### config.mk
export PLATFORM = asap7
export DESIGN_NAME = imem_loader_flat
export DESIGN_NICKNAME = d
export VERILOG_FILES = /design/src/rtl/imem_pkg.sv /design/src/rtl/imem_loader_if.sv /design/src/rtl/imem_loader.sv /design/src/flat_wrapper.sv
export SDC_FILE = /design/constraint.sdc
export NUM_CORES = 1
export LEC_CHECK = 0
export ABC_AREA = 1
export BUFFER_PORTS_ARGS = -buffer_cell BUFx2_ASAP7_75t_R
export CAP_MARGIN = 25
export CELL_PAD_IN_SITES_DETAIL_PLACEMENT = 0
export CELL_PAD_IN_SITES_GLOBAL_PLACEMENT = 1
export CORE_UTILIZATION = 40
export CORNER = TC
export CTS_BUF_LIST = BUFx4_ASAP7_75t_R BUFx8_ASAP7_75t_R BUFx16f_ASAP7_75t_R
export CTS_CLUSTER_DIAMETER = 20
export DETAILED_ROUTE_END_ITERATION = 7
export GPL_ROUTABILITY_DRIVEN = 0
export PLACE_DENSITY_LB_ADDON = 0.1
export SLEW_MARGIN = 20
export SYNTH_ARGS = -nofsm -noshare
export SYNTH_HDL_FRONTEND = slang
export SYNTH_SLANG_ARGS = --single-unit
### constraint.sdc
# times in ps, capacitances in fF
create_clock -name clk -period 230 [get_ports clk]
set_input_delay 46 -clock clk [delete_from_list [all_inputs] [get_ports clk]]
set_output_delay 46 -clock clk [all_outputs]
set_load 0.5 [all_outputs]
### src/rtl/imem_pkg.sv
// imem_pkg: shared constants and loader state encoding
// for the instruction memory, its loader and the fetch unit.
package imem_pkg;

  localparam int IMEM_ADDR_W  = 4;
  localparam int IMEM_INSTR_W = 12;
  localparam int IMEM_DEPTH   = 16;

  localparam logic [IMEM_INSTR_W-1:0] INSTR_NOP = 12'h000;

  typedef enum logic [2:0] {
    LD_IDLE  = 3'd0,
    LD_LOW   = 3'd1,
    LD_HIGH  = 3'd2,
    LD_WRITE = 3'd3,
    LD_DONE  = 3'd4
  } ld_state_e;

endpackage

### src/rtl/imem_loader_if.sv
// imem_loader_if: byte stream handshake in, memory
// write port out, bundled as one interface.
interface imem_loader_if;
  import imem_pkg::*;

  logic                    byte_valid;
  logic [7:0]              byte_data;
  logic                    byte_ready;
  logic                    wr_en;
  logic [IMEM_ADDR_W-1:0]  wr_addr;
  logic [IMEM_INSTR_W-1:0] wr_data;

  modport master (
    input  byte_valid,
    input  byte_data,
    output byte_ready,
    output wr_en,
    output wr_addr,
    output wr_data
  );

  modport slave (
    output byte_valid,
    output byte_data,
    input  byte_ready,
    input  wr_en,
    input  wr_addr,
    input  wr_data
  );

endinterface

### src/rtl/imem_loader.sv
// imem_loader: packs byte pairs into 12-bit words and
// writes them to the instruction memory, stalling the CPU.
module imem_loader
  import imem_pkg::*;
#(
  parameter int ADDR_W  = IMEM_ADDR_W,
  parameter int INSTR_W = IMEM_INSTR_W,
  parameter int DEPTH   = IMEM_DEPTH
) (
  input  logic              clk,
  input  logic              rst_n,
  input  logic              start,
  input  logic [ADDR_W:0]   len,
  imem_loader_if.master     bus,
  output logic              cpu_hold,
  output logic              busy,
  output logic              done,
  output logic [ADDR_W:0]   word_count,
  output logic              err
);

  ld_state_e           st_q, st_d;
  logic [ADDR_W:0]     len_q, len_d;
  logic [ADDR_W:0]     cnt_q, cnt_d;
  logic [7:0]          lo_q, lo_d;
  logic [ADDR_W-1:0]   addr_q, addr_d;
  logic [INSTR_W-1:0]  data_q, data_d;
  logic                err_q, err_d;
  logic                len_ok;
  logic [ADDR_W:0]     cnt_inc;

  assign len_ok  = (len != '0) &&
                   (len <= (ADDR_W+1)'(DEPTH));
  assign cnt_inc = cnt_q + 1'b1;

  // next-state, packing and sticky error logic
  always_comb begin
    st_d   = st_q;
    len_d  = len_q;
    cnt_d  = cnt_q;
    lo_d   = lo_q;
    addr_d = addr_q;
    data_d = data_q;
    err_d  = err_q;
    unique case (st_q)
      LD_IDLE, LD_DONE: begin
        if (start) begin
          if (len_ok) begin
            st_d  = LD_LOW;
            len_d = len;
            cnt_d = '0;
            err_d = 1'b0;
          end else begin
            err_d = 1'b1;
          end
        end
      end
      LD_LOW: begin
        if (bus.byte_valid) begin
          lo_d = bus.byte_data;
          st_d = LD_HIGH;
        end
      end
      LD_HIGH: begin
        if (bus.byte_valid) begin
          data_d = {bus.byte_data[3:0], lo_q};
          addr_d = cnt_q[ADDR_W-1:0];
          if (bus.byte_data[7:4] != 4'h0)
            err_d = 1'b1;
          st_d = LD_WRITE;
        end
      end
      LD_WRITE: begin
        cnt_d = cnt_inc;
        st_d  = (cnt_inc == len_q) ? LD_DONE : LD_LOW;
      end
      default: st_d = LD_IDLE;
    endcase
  end

  // state and datapath registers
  always_ff @(posedge clk or negedge rst_n) begin
    if (!rst_n) begin
      st_q   <= LD_IDLE;
      len_q  <= '0;
      cnt_q  <= '0;
      lo_q   <= '0;
      addr_q <= '0;
      data_q <= '0;
      err_q  <= 1'b0;
    end else begin
      st_q   <= st_d;
      len_q  <= len_d;
      cnt_q  <= cnt_d;
      lo_q   <= lo_d;
      addr_q <= addr_d;
      data_q <= data_d;
      err_q  <= err_d;
    end
  end

  assign bus.byte_ready = (st_q == LD_LOW) ||
                          (st_q == LD_HIGH);
  assign bus.wr_en      = (st_q == LD_WRITE);
  assign bus.wr_addr    = addr_q;
  assign bus.wr_data    = data_q;

  assign busy       = (st_q == LD_LOW)  ||
                      (st_q == LD_HIGH) ||
                      (st_q == LD_WRITE);
  assign cpu_hold   = busy;
  assign done       = (st_q == LD_DONE);
  assign word_count = cnt_q;
  assign err        = err_q;

endmodule

### src/flat_wrapper.sv
// flat-port wrapper written by rule: the top's interface ports become plain ports
module imem_loader_flat import imem_pkg::*;
#(
  parameter int ADDR_W  = IMEM_ADDR_W,
  parameter int INSTR_W = IMEM_INSTR_W,
  parameter int DEPTH   = IMEM_DEPTH
)
  (clk, rst_n, start, len, cpu_hold, busy, done, word_count, err, bus_byte_valid, bus_byte_data, bus_byte_ready, bus_wr_en, bus_wr_addr, bus_wr_data);
  imem_loader_if bus_i ();
  input  logic clk;
  input  logic rst_n;
  input  logic start;
  input  logic [ADDR_W:0] len;
  output logic cpu_hold;
  output logic busy;
  output logic done;
  output logic [ADDR_W:0] word_count;
  output logic err;
  input wire logic [$bits(bus_i.byte_valid)-1:0] bus_byte_valid;
  input wire logic [$bits(bus_i.byte_data)-1:0] bus_byte_data;
  output wire logic [$bits(bus_i.byte_ready)-1:0] bus_byte_ready;
  output wire logic [$bits(bus_i.wr_en)-1:0] bus_wr_en;
  output wire logic [$bits(bus_i.wr_addr)-1:0] bus_wr_addr;
  output wire logic [$bits(bus_i.wr_data)-1:0] bus_wr_data;
  assign bus_i.byte_valid = bus_byte_valid;
  assign bus_i.byte_data = bus_byte_data;
  assign bus_byte_ready = bus_i.byte_ready;
  assign bus_wr_en = bus_i.wr_en;
  assign bus_wr_addr = bus_i.wr_addr;
  assign bus_wr_data = bus_i.wr_data;
  imem_loader #(.ADDR_W(ADDR_W), .INSTR_W(INSTR_W), .DEPTH(DEPTH)) u_core (.clk(clk), .rst_n(rst_n), .start(start), .len(len), .bus(bus_i), .cpu_hold(cpu_hold), .busy(busy), .done(done), .word_count(word_count), .err(err));
endmodule
==> flow_summary.ini, run 1 <==
[run]
maxCapViolations = 0

[global_routing]
grt_pass1_vias = 2049
overflow = 0
grt_use_total = 0.0601
grt_first_pass_wirelength_um = 935
grt_use_m2 = 0.137
use_m3 = 0.111
top_usage_layer = M2
grt_max_degree = 22
grt_use_m4 = 0.0234

[worst_setup_path]
path_delay_family = flip-flops
startpoint_type = flip-flop
path_depth = 5
cp-end-kind = output port
crit_arrival_ps = 225
worst-r2r-cell-count = 9
path_common_cell = INVx2
crit_required_ps = 184
slowest_delay_ps = 79
critPathMaxFanout = 4
worst-path-buf-inv = 3
path_cells = INVx2 > AND3x4 > NOR2x2 > INVx2 > BUFx3
crit_type = flip-flop to output port
cp_slowest_cell = DFFASRHQNx1

[clocking]
cts.path.max_buffers = 2
numCtsBuffers = 5
htreeDepth = 2
clk_pin_slew_ps = 25
clkSinkCount = 38
cts-root-buf = BUFx4
clk_latency_ps = 56
cts_tree = built

[layout]
layout-drive-gt1-share = 0.458
antenna_cells = 0
n_fill_cell = 455
seqCellArea_um2 = 14.4
area_delta_synth_final_pct = 38.2
nNetsFinal = 348
fin_util = 0.568
multi_input_area_um2 = 15.2

[routing]
drt-pass1-iter-count = 2
wl_m4_um = 38
vias_per_cell = 5.42
drc_errors = 0
finalWirelength_um = 587
ant_nets = 0
wl_per_cell_um = 1.48
route.layer.m2.wl_um = 251
vias = 2147
drtIter0Drc = 25
route.m3.wl_um = 272

[logic_synthesis]
ys_seq_elements = 38
syn_inst = 217
yosysWarnings = 1
synth_area_um2 = 31.2
ys_types = 33
synth_top_area_cell = DFFASRHQNx1
ys_top_cells_by_area = DFFASRHQNx1 (46%), NOR2x1 (9.2%), AO21x1 (5.9%), NAND2x1 (4.5%), OAI21x1 (4.1%)
syn-mean-instance-area_um2 = 0.144
ys_seq_area_frac = 0.461
synth_top_cell_area_share = 0.461

[sta]
tightest_slew_ps = 81.3
drv_slew = 0
max_freq_mhz = 3690
period_minus_slack_ps = 271
max-slew-margin-rel = 0.746
holdWs_ps = 8.40
finClkSkew_ps = 3.17
setup_viol = 39
setup_slack_ps = -40.8
finalCritPeriodShare = 1.18
tns_ps = -358
rsz0062_at_grt = true
finalHoldViolCount = 0

[floorplanning]
std_cell_rows = 32
die_area_um2 = 117
start_util = 0.411
boundaryPins = 44
die_w_um = 10.8
die_h_um = 10.8
core_um2 = 76.0

[status]
status = complete, but fails checks
violations = setup timing

[power]
p_leak_nw = 32.9
ir_worst_vdd_v = 0.00615
power_density_mw_per_mm2 = 29400

[placed_design]
port_buffers = 43
dp_hpwl_um = 406

[worst_hold_path]
hp-class = input pin to flip-flop
whs_path_depth = 2
cell usage in the layout (no fill, tap or decap):
cell type / count
NOR3x1: 2
INVx3: 7
BUFx6f: 12
BUFx2: 37
OR4x1: 1
INVx1: 24
NOR2x1: 16
AO21x2: 5
NAND2x1: 16
NAND2x2: 4
AOI22x1: 1
NAND3x2: 1
OR2x2: 1
XNOR2x2: 1
INVx4: 2
BUFx3: 27
DFFASRHQNx1: 38
BUFx12f: 1
INVx2: 6
AND3x4: 4
TIEHIx1: 38
INVx8: 1
OA21x2: 10
AND2x2: 1
AND2x4: 3
XOR2x2: 1
OAI21x1: 11
OR3x1: 2
OAI22x1: 1
NAND3x1: 3
AOI21x1: 6
NOR2x2: 21
AO21x1: 20
AND3x1: 1
INVx5: 1
BUFx4: 5
BUFx4f: 1
routing by layer:
metal	vias to the layer above	part of all wire
M2	1181	0.43
M3	81	0.46
M5	0	0.043
M1	863	-
M7	-	0
M6	0	0
M4	22	0.065
cells in the mapped netlist:
cell / count
TIEHIx1: 1
NAND2x2: 4
OR2x2: 1
BUFx2: 1
XOR2x2: 1
NOR3x1: 2
AO21x2: 4
NAND3x2: 1
AOI22x1: 1
INVx3: 2
BUFx5: 1
INVx5: 1
BUFx12f: 1
NOR2x2: 4
BUFx6f: 4
BUFx3: 2
AOI21x1: 6
DFFASRHQNx1: 38
AND3x1: 5
NAND3x1: 3
AND2x4: 3
INVx1: 29
INVx2: 5
XNOR2x2: 1
NAND2x1: 16
OA21x2: 10
OR3x1: 2
AO21x1: 21
NOR2x1: 33
OAI22x1: 1
OR4x1: 1
OAI21x1: 11
BUFx4f: 1
through the flow:
step | setup slack (ps) | cell area, um2 | power (mW) | cells
2_1_floorplan | -4.19 | 33.0 | 0.869 | 254
3_3_place_gp | -11.3 | 38.2 | 1.01 | 367
3_5_place_dp | -16.8 | 38.2 | 1.01 | 367
4_1_cts | -44.5 | 41.0 | 1.20 | 385
5_1_grt | -48.1 | 43.2 | 1.32 | 396
6_report | -40.8 | 43.2 | 1.27 | 396
registers in the layout, summed over array words and instances (netlist names):
name	count
u_core.word_count	5
u_core.err	1
u_core.len_q	5
u_core.bus.wr_data	12
u_core.lo_q	8
u_core.bus.wr_addr	4
u_core.st_q	3
final timing paths:
check,startpoint,to,slack (ps)
worst min register to register,u_core.err,u_core.err,58
min in group asynchronous,rst_n,u_core.bus.wr_addr[2],10
worst min-delay path,len[4],u_core.len_q[4],8
worst max register to register,u_core.word_count[1],u_core.st_q[2],-18
worst max-delay path,u_core.st_q[1],bus_byte_ready,-41
max in group asynchronous,rst_n,u_core.bus.wr_data[0],151
final cells by class:
cell class	count	area share
Multi-Input combinational cell	132	0.352
Clock inverter	3	0.00574
Clock buffer	5	0.0118
Tap cell	64	0.0432
Timing Repair inverter	1	0.00203
Tie cell	38	0.0385
Timing Repair Buffer	78	0.166
Inverter	37	0.0463
Sequential cell	38	0.334
kinds of logic after synthesis:
| logic type | Yosys count | synth area share |
|---|---|---|
| compound gates | 54 | 0.177 |
| xor+xnor | 2 | 0.0103 |
| buf+inv | 47 | 0.100 |
| flops | 38 | 0.461 |
| other cells | 1 | 0.00140 |
| simple gates | 75 | 0.249 |
power by group:
part | switching [mW] | internal [mW] | leakage (nW) | total, mW
Clock | 0.0727 | 0.0458 | 0.878 | 0.119
Sequential | 0.0827 | 0.324 | 6.60 | 0.407
Combinational | 0.349 | 0.395 | 25.4 | 0.744
Total | 0.504 | 0.765 | 32.9 | 1.27
repair_timing:
action | in CTS | in global routing
setup endpoints to repair | 11 | 38
endpoints found under the hold margin | 17 | 0
pin swaps | 6 | 8
setup buffers | 9 | 9
gates resized for setup | 27 | 30
hold buffers | 1 | 0
cloned | 0 | 4
Power figures use the tool's default switching activity.
==> run 2, diff against run 1 <==
Settings changed: RECOVER_POWER set to 50.
==> run 2 against run 1 <==
  * Worst hold slack about the same
  * Largest power group unchanged
  * Critical path type unchanged
  * Non-clock buffer count unchanged
  * The run still ends with setup timing unresolved
  * Wire length unchanged
  * Critical path depth unchanged
==> flow_summary.ini, run 2 (synthesized netlist as in run 1, its figures left out) <==
[routing]
drt-pass1-iter-count = 2
vias_per_cell = 5.42
finalWirelength_um = 587
drtIter0Drc = 25
ant_nets = 0
wl_per_cell_um = 1.48
drc_errors = 0
vias = 2147

[floorplanning]
die_area_um2 = 117
die_w_um = 10.8
std_cell_rows = 32
start_util = 0.411
boundaryPins = 44
core_um2 = 76.0
die_h_um = 10.8

[worst_setup_path]
crit_start = u_core.st_q[1]
path_delay_family = flip-flops
crit_arrival_ps = 225
startpoint_type = flip-flop
cp_slowest_cell = DFFASRHQNx1
critPathMaxFanout = 4
path_cells = INVx2 > AND3x4 > NOR2x2 > INVx2 > BUFx3
slowest_delay_ps = 79
crit_type = flip-flop to output port
path_common_cell = INVx2
worst-path-buf-inv = 3
cp-end-kind = output port
r2r_start = u_core.word_count[1]
crit_required_ps = 184

[clocking]
numCtsBuffers = 5
htreeDepth = 2
clk_latency_ps = 56
clkSinkCount = 38
cts-root-buf = BUFx4
cts_tree = built
cts.path.max_buffers = 2
clk_pin_slew_ps = 25

[placed_design]
placed_cell_area_um2 = 38.2
place_ws_ps = -16.8
port_buffers = 43
dp_hpwl_um = 406

[sta]
max-slew-margin-rel = 0.705
setup_slack_ps = -40.8
finalHoldViolCount = 0
finalCritPeriodShare = 1.18
max_freq_mhz = 3690
rsz0062_at_grt = true
finClkSkew_ps = 3.17
drv_slew = 0
tightest_slew_ps = 94.3
holdWs_ps = 8.40
setup_viol = 39
period_minus_slack_ps = 271

[layout]
multi_input_area_um2 = 15.2
most-common-layout-cells = BUFx2 (38), DFFASRHQNx1 (38), TIEHIx1 (38)
area_delta_synth_final_pct = 38.0
n_fill_cell = 457
nNetsFinal = 348
antenna_cells = 0
layout-drive-gt1-share = 0.458
fin_util = 0.567
post-route-cell-area_um2 = 43.1
largest_reg_flops = 12
seqCellArea_um2 = 14.4

[power]
ir_worst_vdd_v = 0.00615
internal_power_mw = 0.764
p_leak_nw = 32.7
power_density_mw_per_mm2 = 29400
combPwrFrac = 0.586
p_total_mw = 1.27
pwr-share-seq = 0.321
power_switching_mw = 0.504
clockPowerShare = 0.093
p_sw_frac = 0.397

[worst_hold_path]
worstHoldStart = len[4]
hp-class = input pin to flip-flop

[run]
maxCapViolations = 0

[global_routing]
grt_max_degree = 22
grt_first_pass_wirelength_um = 935
grt_pass1_vias = 2049
overflow = 0
grt_use_total = 0.0601

[status]
violations = setup timing
status = complete, but fails checks
## run 2: changes by cell type in the layout (fill, tap and decap cells not counted)
cell / change
BUFx6f: -1
BUFx2: +1
## run 2: worst paths after layout
| kind | endpoint | depth (start not counted) | slack (ps) |
|---|---|---|---|
| max | bus_byte_ready | 5 | -41 |
| min | u_core.len_q[4] | 2 | 8 |
| max reg2reg | u_core.st_q[2] | 9 | -18 |
| min reg2reg | u_core.err | 1 | 58 |
| max in group asynchronous | u_core.bus.wr_data[0] | 3 | 126 |
| min in group asynchronous | u_core.bus.wr_addr[2] | 2 | 9 |
## run 2: routing by layer
metal	vias to the layer above	global-route usage	wire length, um
M1	863	-	-
M2	1181	0.137	251
M3	81	0.111	272
M4	22	0.0234	38
M5	0	0.0247	25
M6	0	0	0
M7	-	0	0
## run 2: power by group through the flow
stage          clock, mW  combinational (mW)  sequential [mW]
5_1_grt            0.126               0.781            0.414
2_1_floorplan          0               0.470            0.399
6_report           0.119               0.743            0.407
3_5_place_dp           0               0.605            0.405
4_1_cts            0.120               0.682            0.396
3_3_place_gp           0               0.602            0.406
## run 2: per-stage QoR
step,TNS [ps],std cells
after floorplan,-7.24,254
after global placement,-35.5,367
after detailed placement,-45.0,367
after CTS,-220,385
after global routing,-658,396
final,-358,396
## run 2: worst register-to-register path: cells and delay by family, from the launching register on
| kind | cells | stage delay [ps] |
|---|---|---|
| simple gates | 6 | 110 |
| compound gates | 2 | 25 |
| buf+inv | 1 | 29 |
| flops | 1 | 68 |
## run 2: area by class of cell
| cell class | count | share of cell area |
|---|---|---|
| Tap cell | 64 | 0.0433 |
| Multi-Input combinational cell | 132 | 0.353 |
| Tie cell | 38 | 0.0386 |
| Inverter | 37 | 0.0463 |
| Clock buffer | 5 | 0.0118 |
| Sequential cell | 38 | 0.334 |
| Clock inverter | 3 | 0.00575 |
| Timing Repair inverter | 1 | 0.00203 |
| Timing Repair Buffer | 78 | 0.165 |
## run 2: repair_timing
action,in CTS,in global routing
endpoints found under the setup margin,11,38
setup buffers,9,9
pin swaps,6,8
cloned,0,4
hold buffers,1,0
hold endpoints to repair,17,0
gates resized for setup,27,30
